<file path="src/rtl/sort_pkg.sv">
// ---------------------------------------------------------------------------
// sort_pkg
// Shared definitions for the sort4_stream block.
//   FRAME_LEN   : number of elements collected, sorted and emitted per frame
//   SORT_LAYERS : number of registered compare-swap layers in the network
//   LAST_SLOT   : index of the final slot / final output of a frame
//   LAST_LAYER  : value of the sort-layer counter on the final SORT cycle
//   state_t     : control FSM states (COLLECT -> SORT -> EMIT -> COLLECT)
// ---------------------------------------------------------------------------
package sort_pkg;

    localparam int FRAME_LEN   = 4;
    localparam int SORT_LAYERS = 3;

    // 2-bit counter terminal values derived from the frame/network sizes
    localparam logic [1:0] LAST_SLOT  = 2'(FRAME_LEN - 1);
    localparam logic [1:0] LAST_LAYER = 2'(SORT_LAYERS - 1);

    typedef enum logic [1:0] {
        COLLECT = 2'd0,
        SORT    = 2'd1,
        EMIT    = 2'd2
    } state_t;

endpackage

</file>
<file path="src/rtl/sort4_cas.sv">
// ---------------------------------------------------------------------------
// sort4_cas
// Purely combinational compare-swap element for the 4-input sorting network.
// The smaller operand appears on lo, the larger on hi. Comparison is
// unsigned at exactly WIDTH bits.
//
// Ports
//   a  : input  [WIDTH-1:0]  operand from the lower network index
//   b  : input  [WIDTH-1:0]  operand from the higher network index
//   lo : output [WIDTH-1:0]  min(a, b), goes to the lower index
//   hi : output [WIDTH-1:0]  max(a, b), goes to the higher index
// ---------------------------------------------------------------------------
module sort4_cas #(
    parameter int WIDTH = 4
) (
    input  logic [WIDTH-1:0] a,
    input  logic [WIDTH-1:0] b,
    output logic [WIDTH-1:0] lo,
    output logic [WIDTH-1:0] hi
);

    logic swap;

    // Swap only when strictly out of order so equal values pass straight
    // through; either choice is correct, this one keeps the mux simple.
    always_comb begin
        swap = (b < a);
        lo   = swap ? b : a;
        hi   = swap ? a : b;
    end

endmodule

</file>
<file path="src/rtl/sort4_stream.sv">
// ---------------------------------------------------------------------------
// sort4_stream
// Streaming 4-element sorter. Collects a frame of four unsigned elements via
// a valid/ready input handshake, sorts them through a 3-layer registered
// compare-swap network, then emits them smallest-first on a valid/ready
// output handshake, flagging the largest element with out_last.
//
// Ports
//   clk       : input         single clock, rising edge
//   rst       : input         synchronous active-high reset
//   in_valid  : input         element present on in_data
//   in_data   : input  [W-1]  unsigned element
//   in_ready  : output        block accepts an element this cycle (COLLECT)
//   out_valid : output        sorted element present on out_data (EMIT)
//   out_data  : output [W-1]  sorted element, ascending; 0 when not valid
//   out_last  : output        marks the 4th (largest) element of a frame
//   out_ready : input         downstream accepts out_data this cycle
//
// All outputs decode from registered state only, so there is no
// combinational path from in_* to out_* or from out_ready to in_ready.
// ---------------------------------------------------------------------------
module sort4_stream
    import sort_pkg::*;
#(
    parameter int WIDTH = 4
) (
    input  logic             clk,
    input  logic             rst,
    input  logic             in_valid,
    input  logic [WIDTH-1:0] in_data,
    output logic             in_ready,
    output logic             out_valid,
    output logic [WIDTH-1:0] out_data,
    output logic             out_last,
    input  logic             out_ready
);

    state_t state_q, state_d;

    logic [1:0] in_cnt_q,   in_cnt_d;
    logic [1:0] sort_cnt_q, sort_cnt_d;
    logic [1:0] out_idx_q,  out_idx_d;

    // Input slots and the three network layer registers
    logic [WIDTH-1:0] slot_q [FRAME_LEN];
    logic [WIDTH-1:0] slot_d [FRAME_LEN];
    logic [WIDTH-1:0] l1_q   [FRAME_LEN];
    logic [WIDTH-1:0] l1_d   [FRAME_LEN];
    logic [WIDTH-1:0] l2_q   [FRAME_LEN];
    logic [WIDTH-1:0] l2_d   [FRAME_LEN];
    logic [WIDTH-1:0] l3_q   [FRAME_LEN];
    logic [WIDTH-1:0] l3_d   [FRAME_LEN];

    // Compare-swap results feeding each layer register
    logic [WIDTH-1:0] l1_lo_01, l1_hi_01, l1_lo_23, l1_hi_23;
    logic [WIDTH-1:0] l2_lo_02, l2_hi_02, l2_lo_13, l2_hi_13;
    logic [WIDTH-1:0] l3_lo_12, l3_hi_12;

    logic in_fire;
    logic out_fire;

    // Layer 1: pairs (0,1) and (2,3) straight from the collected slots
    sort4_cas #(.WIDTH(WIDTH)) u_cas_l1_01 (
        .a  (slot_q[0]),
        .b  (slot_q[1]),
        .lo (l1_lo_01),
        .hi (l1_hi_01)
    );

    sort4_cas #(.WIDTH(WIDTH)) u_cas_l1_23 (
        .a  (slot_q[2]),
        .b  (slot_q[3]),
        .lo (l1_lo_23),
        .hi (l1_hi_23)
    );

    // Layer 2: (0,2) settles the global minimum, (1,3) the global maximum
    sort4_cas #(.WIDTH(WIDTH)) u_cas_l2_02 (
        .a  (l1_q[0]),
        .b  (l1_q[2]),
        .lo (l2_lo_02),
        .hi (l2_hi_02)
    );

    sort4_cas #(.WIDTH(WIDTH)) u_cas_l2_13 (
        .a  (l1_q[1]),
        .b  (l1_q[3]),
        .lo (l2_lo_13),
        .hi (l2_hi_13)
    );

    // Layer 3: only the two middle elements can still be out of order
    sort4_cas #(.WIDTH(WIDTH)) u_cas_l3_12 (
        .a  (l2_q[1]),
        .b  (l2_q[2]),
        .lo (l3_lo_12),
        .hi (l3_hi_12)
    );

    // Output decode: everything here depends on registered state only
    always_comb begin
        in_ready  = (state_q == COLLECT);
        out_valid = (state_q == EMIT);
        out_last  = out_valid && (out_idx_q == LAST_SLOT);
        out_data  = out_valid ? l3_q[out_idx_q] : '0;
        in_fire   = in_valid && in_ready;
        out_fire  = out_valid && out_ready;
    end

    // Next-state logic. The layer registers advance on every SORT cycle, so
    // after three SORT cycles the data has walked L1 -> L2 -> L3 and l3_q
    // holds the fully sorted frame by the time EMIT begins.
    always_comb begin
        state_d    = state_q;
        in_cnt_d   = in_cnt_q;
        sort_cnt_d = sort_cnt_q;
        out_idx_d  = out_idx_q;
        slot_d     = slot_q;
        l1_d       = l1_q;
        l2_d       = l2_q;
        l3_d       = l3_q;

        unique case (state_q)
            COLLECT: begin
                if (in_fire) begin
                    slot_d[in_cnt_q] = in_data;
                    // 2-bit counter wraps to 0 after the 4th element
                    in_cnt_d = in_cnt_q + 2'd1;
                    if (in_cnt_q == LAST_SLOT) begin
                        state_d    = SORT;
                        sort_cnt_d = 2'd0;
                    end
                end
            end

            SORT: begin
                l1_d[0] = l1_lo_01;
                l1_d[1] = l1_hi_01;
                l1_d[2] = l1_lo_23;
                l1_d[3] = l1_hi_23;

                l2_d[0] = l2_lo_02;
                l2_d[1] = l2_lo_13;
                l2_d[2] = l2_hi_02;
                l2_d[3] = l2_hi_13;

                l3_d[0] = l2_q[0];
                l3_d[1] = l3_lo_12;
                l3_d[2] = l3_hi_12;
                l3_d[3] = l2_q[3];

                sort_cnt_d = sort_cnt_q + 2'd1;
                if (sort_cnt_q == LAST_LAYER) begin
                    state_d    = EMIT;
                    sort_cnt_d = 2'd0;
                    out_idx_d  = 2'd0;
                end
            end

            EMIT: begin
                if (out_fire) begin
                    if (out_idx_q == LAST_SLOT) begin
                        state_d   = COLLECT;
                        out_idx_d = 2'd0;
                    end else begin
                        out_idx_d = out_idx_q + 2'd1;
                    end
                end
            end

            default: begin
                state_d = COLLECT;
            end
        endcase
    end

    // State register. Reset wipes every slot and layer so that no element of
    // an interrupted frame can ever resurface in a later one.
    always_ff @(posedge clk) begin
        if (rst) begin
            state_q    <= COLLECT;
            in_cnt_q   <= 2'd0;
            sort_cnt_q <= 2'd0;
            out_idx_q  <= 2'd0;
            for (int i = 0; i < FRAME_LEN; i++) begin
                slot_q[i] <= '0;
                l1_q[i]   <= '0;
                l2_q[i]   <= '0;
                l3_q[i]   <= '0;
            end
        end else begin
            state_q    <= state_d;
            in_cnt_q   <= in_cnt_d;
            sort_cnt_q <= sort_cnt_d;
            out_idx_q  <= out_idx_d;
            slot_q     <= slot_d;
            l1_q       <= l1_d;
            l2_q       <= l2_d;
            l3_q       <= l3_d;
        end
    end

endmodule
</file>
<file path="config.mk">
export PLATFORM = ihp-sg13g2
export DESIGN_NAME = sort4_stream
export DESIGN_NICKNAME = d
export VERILOG_FILES = /design/src/rtl/sort_pkg.sv /design/src/rtl/sort4_cas.sv /design/src/rtl/sort4_stream.sv
export SDC_FILE = /design/constraint.sdc
export NUM_CORES = 1
export LEC_CHECK = 0
export BUFFER_PORTS_ARGS = -buffer_cell sg13g2_buf_1
export CAP_MARGIN = 20
export CORE_ASPECT_RATIO = 1.2
export CORE_MARGIN = 18
export CORE_UTILIZATION = 53
export DETAILED_ROUTE_END_ITERATION = 7
export PLACE_DENSITY = 0.79
export SLEW_MARGIN = 20
export SYNTH_ARGS = -nofsm -noshare
export SYNTH_HDL_FRONTEND = slang
export SYNTH_HIERARCHICAL = 1
export SYNTH_SLANG_ARGS = --single-unit
export TNS_END_PERCENT = 30
</file>
<file path="constraint.sdc">
create_clock -name clk -period 1.17 [get_ports clk]
set_input_delay 0.1755 -clock clk [delete_from_list [all_inputs] [get_ports clk]]
set_output_delay 0.1755 -clock clk [all_outputs]
set_load 0.02 [all_outputs]
</file>
==> run_results.csv, run 1 <==
group,metric,value,unit
floorplanning,standard_cell_core_area,0.01467,sq mm
timing,max_fanout_violation_count,1,
placed_design,placement.io_buffers,14,
drt,drt_first_pass_iters,5,
cells_and_area,finalCoreUtilization,62.68,%
drt,route.detailed.wl_per_inst,20.34,um
synth,synth.avg_cell_area,14.60,sq um
floorplanning,io-pin-count,15,
cts,cts_buffers,17,
synth,yosysUniqueCellTypes,27,
setup_path,timing.critical_path.from_type,"register",
synth,synth_compound_gate_area_share,21.11,%
synth,synth.top_cells.by_area,"dfrbpq_1, nand2_1, a21oi_1",
cells_and_area,layoutNonFillerInstCount,671,
floorplanning,die_area,0.02502,sq mm
synth,synthesis.yosys.warnings,8,
setup_path,r2r_cells,5,
setup_path,setup.worst_path.end_class,"output port",
cts,htreeDepth,4,
setup_path,crit_path_from,"out_idx_q[0]",
drt,drcViolationCount,0,
floorplanning,nWellTaps,0,
timing,maximum_operating_frequency,826.2,MHz
run_status,violated_checks,"fanout limit, setup timing",
pwr,peakVddDrop,9264,uV
synth,synth_top_cell_by_area,"dfrbpq_1",
timing,hold_slack,0.05450,ns
synth,synth.cells.most_frequent,"nand2_1, a21oi_1, dfrbpq_1",
cts,clkSinkCount,72,
timing,max_slew_margin,89.76,%
drt,drtAntennaViolNets,0,
min_path,worstHoldEndpoint,"out_idx_q[0]",
global_route,global_route_usage_over_all_layers,7.915,%
global_route,grt_remaining_overflow,0,
cells_and_area,area_growth_syn_to_layout,16.45,%
pwr,p_total,5341,uW
setup_path,critical_path_required,0.99,ns
setup_path,r2r_slack,0.12,ns
timing,rsz_0062_raised_after_global_routing,"yes",
synth,synth-seq-cells,72,
setup_path,crit_path_dat,1.03,ns
global_route,antenna_found_initial,0,
floorplanning,fp.dieH,169.7,um
placed_design,post-place-cells,645,
drt,dr.first_iter.drc_count,298,
floorplanning,initial_utilization,53.83,%
floorplanning,die_w,147.4,um
synth,synth_area,0.007896,sq mm
setup_path,timing_worst_setup_path_type,"reg2out",
synth,synth_comb_area_leader,"simple AND/OR/NAND/NOR gates",
pwr,power.density_cell_area,580.9,mW/mm^2
min_path,min-delay-start,"out_ready",
global_route,vias_in_the_first_global_route,3883,
timing,finClkSkew,0.008978,ns
setup_path,critical_path.reg2reg.startpoint,"state_q[0]",
timing,setup-violations-final,5,
timing,report.final.hold_viol_count,0,
cts,cts_tree,"done",
drt,post_drt_via_cell_ratio,6.189,
global_route,grt_pass1_wl,22960,um
synth,yosys.area.top_type_share,44.67,%
setup_path,crit-reg2reg-capture,"l2_q[9]",
cells_and_area,final_layout_size_suffix_gt1_share,7.899,%
cts,clk_pin_slew,0.03,ns
synth,synth_seq_area_share,44.67,%
timing,tns,-0.1202,ns
placed_design,detailed_place_hpwl,10660,um
timing,worst_slew_pin_tran,0.2567,ns
cts,cts_hold_buf,0,
placed_design,routabilityCongestion,0.4738,
pwr,leakage,0.3882,uW
timing,worst_slack,-0.04039,ns
drt,drt_wl_total,13650,um
cts,cts-root-to-sink-buffers,2,
synth,yosys-mux-area-fraction,5.837,%
min_path,hold_path_class,"in2reg",
drt,via_count,4153,
cells_and_area,num-nets-final,673,
global_route,grt_start_max_net_pins,17,
job,drv.max_cap_violation_count,0,
synth,synthXorXnorAreaFrac,0,%
timing,final.period_utilization,103.5,%
setup_path,worstPathMaxFanout,5,
cts,clock_tree.root_cell,"buf_4",
timing,final_max_slew_viol_count,0,
min_path,hold_depth,3,
floorplanning,core.rowCount,35,
cts,clk_latency,0.34,ns
synth,yosys_most_used_dff,"dfrbpq_1",
synth,yosys.cell_count.top_type,"nand2_1",
timing,period_needed,1.210,ns
cells_and_area,n_antenna_cell,0,
synth,yosys.area_share.simple,23.16,%
synth,post_synth_inst_count,541,
run_status,run_status,"complete, but fails checks",
[per-stage QoR]
| stage | setup slack [ns] | cell area (sq um) |
|---|---|---|
| global placement | 0.1732 | 8718 |
| CTS | -0.06014 | 9192 |
| global route | -0.1003 | 9195 |
| finish | -0.04039 | 9195 |
| detailed placement | 0.1059 | 8718 |
| floorplan | 0.2119 | 8412 |
[state kept, by name, indices dropped and copies added (netlist names)]
signal / count
in_cnt_q: 2
l1_q: 16
l2_q: 16
l3_q: 16
out_idx_q: 2
slot_q: 16
sort_cnt_q: 2
state_q: 2
[timing repair]
item,in CTS,in global routing
setup buffers,1,0
hold endpoints to repair,0,0
gates resized for setup,9,2
setup endpoints to repair,6,6
[cell usage in the layout (no fill, tap or decap), types with 15 or more instances in the layout]
cell and instances:
a22oi_1 16, nand2b_1 18, nand2_1 121, buf_1 45, nor2b_1 32, a21oi_1 76
nor2_1 15, a221oi_1 27, dfrbpq_1 69, inv_1 40, mux2_1 17, buf_8 20
o21ai_1 37, tiehi 72
[metal layers]
layer / wire (um) / vias to the layer above / track usage, %
Metal2: 7868 / 1837 / 23.18
Metal5: 0 / - / 0
Metal4: 966 / 0 / 0.2234
Metal1: - / 2123 / -
Metal3: 4810 / 193 / 9.970
[layout make-up]
cell class	instances	area (sq um)
fill	732	5474
sequential	72	3533
clock inverter	8	43.55
multi-input combinational	404	3961
tie	72	522.5
inverter	38	217.7
clock buffer	17	391.9
timing repair buffer	60	526.2
[logic make-up (layout without fill, tap and decap cells)]
logic type | count (synthesis) | in the layout
buffers and inverters | 64 | 123
AO/OA/AOI/OAI | 162 | 162
flip-flops | 72 | 72
other | 1 | 72
multiplexers | 21 | 21
AND/OR/NAND/NOR | 221 | 221
[worst max path at each step]
stage | end | slack (ns) | cells after the start
after floorplan | slot_q[13] | 0.21 | 4
after global placement | l3_q[13] | 0.17 | 5
after detailed placement | l1_q[8] | 0.11 | 6
after CTS | out_data[1] | -0.06 | 3
after global routing | out_data[1] | -0.10 | 3
final | out_data[1] | -0.04 | 3
[where the power goes]
group,switching (uW),internal [uW],total (uW)
Sequential,23.8,3360,3390
Combinational,126,83.0,209
Clock,695,1050,1750
Total,845,4500,5340
[critical path, stage by stage, from the launching register on]
cell and delay [ns]:
dfrbpq_2 0.25, mux4_1 0.27, and2_1 0.08, buf_2 0.09
No activity file was read; power rests on OpenSTA's default activity.
==> run 2, diff against run 1 <==
--- a/config.mk
+++ b/config.mk
@@ -9,9 +9,9 @@
 export CAP_MARGIN = 20
 export CORE_ASPECT_RATIO = 1.2
 export CORE_MARGIN = 18
-export CORE_UTILIZATION = 53
+export CORE_UTILIZATION = 60
 export DETAILED_ROUTE_END_ITERATION = 7
-export PLACE_DENSITY = 0.79
+export PLACE_DENSITY = 0.87
 export SLEW_MARGIN = 20
 export SYNTH_ARGS = -nofsm -noshare
 export SYNTH_HDL_FRONTEND = slang
==> run_results.csv, run 2 (synthesized netlist as in run 1, its figures left out) <==
group,metric,value,unit
setup_path,r2r_cells,4,
setup_path,critical_path_sink,"out_data[3]",
setup_path,critical_path_required,0.99,ns
setup_path,crit_path_max_incr_delay,0.32,ns
timing,report.final.hold_viol_count,0,
cts,clkSinkCount,72,
drt,route.detailed.wl_per_inst,20.83,um
pwr,comb_power_share,3.9,%
timing,final_max_slew_viol_count,0,
placed_design,routabilityCongestion,0.4783,
timing,tns,-0.1136,ns
floorplanning,initial_utilization,60.77,%
cells_and_area,num-fill-cells,587,
setup_path,crit_path_from,"out_idx_q[1]",
timing,period_needed,1.200,ns
timing,final.period_utilization,102.6,%
cells_and_area,most_common_cell_after_layout_fill_and_taps_aside,"nand2_1",
pwr,sequential_share_of_power,63.4,%
setup_path,timing_worst_setup_path_type,"reg2out",
placed_design,placement.io_buffers,14,
cts,cts_tree,"done",
drt,drtAntennaViolNets,0,
setup_path,critical_path.reg2reg.startpoint,"state_q[1]",
pwr,netSwitchingPower,840.3,uW
setup_path,critPathSlowestCell,"dfrbpq_1",
timing,rsz_0062_raised_after_global_routing,"yes",
placed_design,place_area,0.008735,sq mm
setup_path,timing.critical_path.from_type,"register",
floorplanning,core.rowCount,33,
run_status,run_status,"complete, but fails checks",
global_route,global_route_usage_over_all_layers,8.919,%
setup_path,worstPathMaxFanout,8,
cells_and_area,area_growth_syn_to_layout,17.30,%
timing,max_slew_margin,85.43,%
timing,max_fanout_violation_count,1,
cells_and_area,n_antenna_cell,0,
timing,worst_slew_pin_tran,0.3654,ns
cells_and_area,finalInstanceArea,0.009263,sq mm
cells_and_area,layout_common_cells,"nand2_1, a21oi_1, tiehi",
min_path,hold_path_class,"in2reg",
pwr,p_int,4496,uW
drt,drt_wl_total,14020,um
setup_path,timing.critical_path.cells,"mux4_1, and2_1, buf_8",
pwr,power.density_cell_area,576.1,mW/mm^2
timing,worst_slack,-0.03027,ns
floorplanning,io-pin-count,15,
drt,via_count,4142,
min_path,min-delay-start,"out_ready",
global_route,vias_in_the_first_global_route,3904,
cells_and_area,multiInputGateArea,0.003961,sq mm
cts,htreeDepth,4,
cts,cts-root-to-sink-buffers,2,
pwr,peakVddDrop,7041,uV
pwr,clkPwrFrac,32.7,%
drt,drt_first_pass_iters,4,
cts,clk_latency,0.34,ns
floorplanning,fp.dieH,161.7,um
setup_path,crit-reg2reg-capture,"slot_q[0]",
cells_and_area,area.sequential,0.003531,sq mm
cells_and_area,final_layout_size_suffix_gt1_share,7.875,%
global_route,grt_pass1_wl,23440,um
run_status,violated_checks,"fanout limit, setup timing",
drt,post_drt_via_cell_ratio,6.155,
floorplanning,die_area,0.02275,sq mm
job,drv.max_cap_violation_count,0,
drt,dr.first_iter.drc_count,486,
cts,cts_buffers,17,
min_path,hold_depth,3,
global_route,grt_remaining_overflow,0,
timing,finClkSkew,0.005947,ns
timing,setup-violations-final,5,
floorplanning,standard_cell_core_area,0.01299,sq mm
setup_path,setup.worst_path.end_class,"output port",
timing,maximum_operating_frequency,833.1,MHz
pwr,leakage,0.2848,uW
drt,drcViolationCount,0,
cells_and_area,num-nets-final,675,
floorplanning,nWellTaps,0,
global_route,antenna_found_initial,0,
floorplanning,die_w,140.7,um
setup_path,crit_path_dat,1.02,ns
global_route,grt_start_max_net_pins,17,
placed_design,detailed_place_hpwl,10650,um
cts,clk_pin_slew,0.03,ns
pwr,p_sw_share,15.75,%
setup_path,r2r_slack,0.05,ns
cts,clock_tree.root_cell,"buf_4",
cells_and_area,finalCoreUtilization,71.29,%
## run 2: changes by cell type in the layout (fill, tap and decap cells not counted)
cell	change
buf_2	-1
buf_4	-1
buf_8	+4
dfrbpq_1	+1
dfrbpq_2	-1
inv_1	+1
inv_2	-1
## run 2: metal layers
layer   vias to the layer above  routed length (um)  GRT usage [%]
Metal2                     1840                8226          26.11
Metal3                      177                4984          11.29
Metal4                        0                 805         0.1230
Metal5                        -                   0              0
Metal1                     2125                   -              -
## run 2: layout make-up
type,count,area share (%)
sequential,72,38.12
clock buffer,17,4.231
inverter,38,2.331
tie,72,5.642
multi-input combinational,404,42.76
clock inverter,8,0.4701
timing repair buffer,62,6.445
## run 2: stage by stage
stage	power [uW]	std cells	hold slack, ns	worst slack, ns
6_report	5336	673	0.04827	-0.03027
5_1_grt	5509	673	0.03471	-0.1058
4_1_cts	5354	672	0.03596	-0.04917
3_5_place_dp	3621	646	0.2881	0.1306
3_3_place_gp	3613	646	0.2819	0.1692
2_1_floorplan	3562	612	0.2732	0.2119
## run 2: repair_timing
| item | 4_1_cts | 5_1_grt |
|---|---|---|
| setup buffers | 1 | 1 |
| hold buffers | 0 | 0 |
| setup endpoints to repair | 6 | 6 |
| pin swaps | 0 | 2 |
| endpoints found under the hold margin | 0 | 0 |
| resized for setup | 10 | 5 |
## run 2: worst min path at each step
| stage | endpoint | slack, ns |
|---|---|---|
| finish | out_idx_q[0] | 0.05 |
| global route | out_idx_q[0] | 0.03 |
| CTS | out_idx_q[0] | 0.04 |
| detailed placement | l3_q[14] | 0.29 |
| global placement | l3_q[15] | 0.28 |
| floorplan | l3_q[12] | 0.27 |
## run 2: power by group through the flow
stage               logic, uW  clock network (uW)  registers (uW)
finish                    210                1740            3380
global route              236                1890            3380
CTS                       204                1770            3380
detailed placement        203                   0            3420
global placement          196                   0            3420
floorplan                 149                   0            3410
## run 2: critical path, delay by kind of cell, from the launching register on
kind | cells | cell delay, ns
multiplexers | 1 | 0.18
flip-flops | 1 | 0.32
buffers and inverters | 1 | 0.08
AND/OR/NAND/NOR | 1 | 0.09
==> run 3, diff against run 2 <==
--- a/config.mk
+++ b/config.mk
@@ -9,12 +9,11 @@
 export CAP_MARGIN = 20
 export CORE_ASPECT_RATIO = 1.2
 export CORE_MARGIN = 18
-export CORE_UTILIZATION = 60
+export CORE_UTILIZATION = 62
 export DETAILED_ROUTE_END_ITERATION = 7
-export PLACE_DENSITY = 0.87
+export PLACE_DENSITY = 0.89
 export SLEW_MARGIN = 20
 export SYNTH_ARGS = -nofsm -noshare
 export SYNTH_HDL_FRONTEND = slang
 export SYNTH_HIERARCHICAL = 1
 export SYNTH_SLANG_ARGS = --single-unit
-export TNS_END_PERCENT = 30
==> run_results.csv, run 3 (synthesized netlist as in run 1, its figures left out) <==
group,metric,value,unit
run_status,run_status,"complete, but fails checks",
run_status,violated_checks,"fanout limit, setup timing",
timing,worst_slack,-0.07648,ns
drt,drtAntennaViolNets,0,
min_path,hold_path_class,"in2reg",
cts,cts_tree,"done",
drt,routedLengthmetal2,8613,um
drt,dr.first_iter.drc_count,323,
floorplanning,standard_cell_core_area,0.01243,sq mm
setup_path,r2r_slack,0.11,ns
floorplanning,die_area,0.02219,sq mm
setup_path,critical_path_required,0.99,ns
cts,cts_buffers,17,
drt,route.metal3.wl,4883,um
drt,routed-wl-metal4,1284,um
cts,clock_tree.root_cell,"buf_4",
drt,drcViolationCount,0,
global_route,global_route_usage_over_all_layers,9.380,%
global_route,vias_in_the_first_global_route,3882,
timing,maximum_operating_frequency,802.3,MHz
job,drv.max_cap_violation_count,0,
floorplanning,initial_utilization,63.55,%
timing,tns,-0.2482,ns
cts,cts_hold_buf,0,
setup_path,crit_path_from,"out_idx_q[0]",
global_route,antenna_found_initial,0,
timing,rsz_0062_raised_after_global_routing,"yes",
drt,drt_first_pass_iters,5,
placed_design,preCtsSetupSlack,0.1472,ns
cts,htreeDepth,4,
cells_and_area,area.sequential,0.003533,sq mm
cells_and_area,most_common_cell_after_layout_fill_and_taps_aside,"nand2_1",
cts,cts-root-to-sink-buffers,2,
setup_path,timing.critical_path.from_type,"register",
pwr,leakage,0.2506,uW
cts,clk_pin_slew,0.03,ns
drt,via_count,4266,
cells_and_area,finalCoreUtilization,74.96,%
cells_and_area,num-fill-cells,532,
setup_path,worstPathMaxFanout,5,
cells_and_area,n_antenna_cell,0,
timing,period_needed,1.246,ns
floorplanning,fp.dieH,159.6,um
placed_design,routabilityCongestion,0.4808,
setup_path,timing_worst_setup_path_type,"reg2out",
placed_design,detailed_place_hpwl,11300,um
pwr,power.density_cell_area,571.5,mW/mm^2
floorplanning,nWellTaps,0,
cts,clkSinkCount,72,
timing,report.final.hold_viol_count,0,
cells_and_area,layoutNonFillerInstCount,683,
cells_and_area,num-nets-final,685,
floorplanning,core.rowCount,32,
placed_design,placement.io_buffers,14,
timing,hold_slack,0.05381,ns
cells_and_area,layout_common_cells,"nand2_1, a21oi_1, tiehi",
setup_path,critical_path_sink,"out_data[2]",
timing,final.period_utilization,106.5,%
drt,route.detailed.wl_per_inst,21.66,um
global_route,grt_remaining_overflow,0,
cells_and_area,area_growth_syn_to_layout,17.95,%
setup_path,crit_path_dat,1.07,ns
placed_design,post-place-cells,656,
drt,drt_wl_total,14800,um
timing,max_slew_margin,89.47,%
timing,worst_slew_pin_tran,0.2640,ns
timing,final_max_slew_viol_count,0,
cts,clk_latency,0.33,ns
setup_path,setup.worst_path.end_class,"output port",
timing,setup-violations-final,5,
timing,finClkSkew,0.005035,ns
setup_path,critical_path.reg2reg.startpoint,"state_q[0]",
global_route,grt_pass1_wl,24070,um
drt,post_drt_via_cell_ratio,6.246,
cells_and_area,final_layout_size_suffix_gt1_share,8.346,%
timing,max_fanout_violation_count,1,
floorplanning,io-pin-count,15,
setup_path,r2r_cells,5,
pwr,peakVddDrop,5001,uV
global_route,grt_start_max_net_pins,17,
cells_and_area,multiInputGateArea,0.003963,sq mm
setup_path,crit-reg2reg-capture,"l3_q[6]",
floorplanning,die_w,139.0,um
run 3: layer usage:
| metal | global-route usage (%) | share of wire (%) |
|---|---|---|
| Metal4 | 0.8139 | 8.7 |
| Metal3 | 10.77 | 33 |
| Metal5 | 0 | 0.088 |
| Metal2 | 28.30 | 58 |
run 3: power breakdown:
part / internal [uW] / switching (uW)
Sequential: 3360 / 22.7
Clock: 1050 / 670
Combinational: 84.7 / 133
run 3: worst max-delay path, stage by stage, from the launching register on:
cell      delay, ns
dfrbpq_2       0.27
mux4_1         0.29
and2_1         0.08
buf_2          0.09
run 3: cell type report:
cell class                      count  share of cell area (%)
Clock inverter                      8                  0.4676
Sequential cell                    72                   37.93
Clock buffer                       17                   4.208
Tie cell                           72                   5.611
Timing Repair Buffer               72                   6.916
Multi-Input combinational cell    404                   42.55
Inverter                           38                   2.318
run 3: worst min-delay path by stage:
| stage | start | endpoint | slack (ns) | cells after the start |
|---|---|---|---|---|
| global placement | l2_q[14] | l3_q[14] | 0.28 | 2 |
| finish | out_ready | out_idx_q[0] | 0.05 | 3 |
| floorplan | l2_q[12] | l3_q[12] | 0.27 | 2 |
| CTS | out_ready | out_idx_q[0] | 0.03 | 3 |
| global route | out_ready | out_idx_q[0] | 0.03 | 3 |
| detailed placement | l2_q[14] | l3_q[14] | 0.29 | 2 |
run 3: stage by stage:
step / power (uW) / area [sq um]
2_1_floorplan: 3562 / 8412
3_5_place_dp: 3627 / 8796
5_1_grt: 5476 / 9313
3_3_place_gp: 3614 / 8789
4_1_cts: 5335 / 9270
6_report: 5322 / 9313
run 3: what timing repair did:
item / CTS / global route
pin swaps: 0 / 1
setup buffers: 1 / 1
resized for setup: 9 / 6
endpoints found under the setup margin: 6 / 6
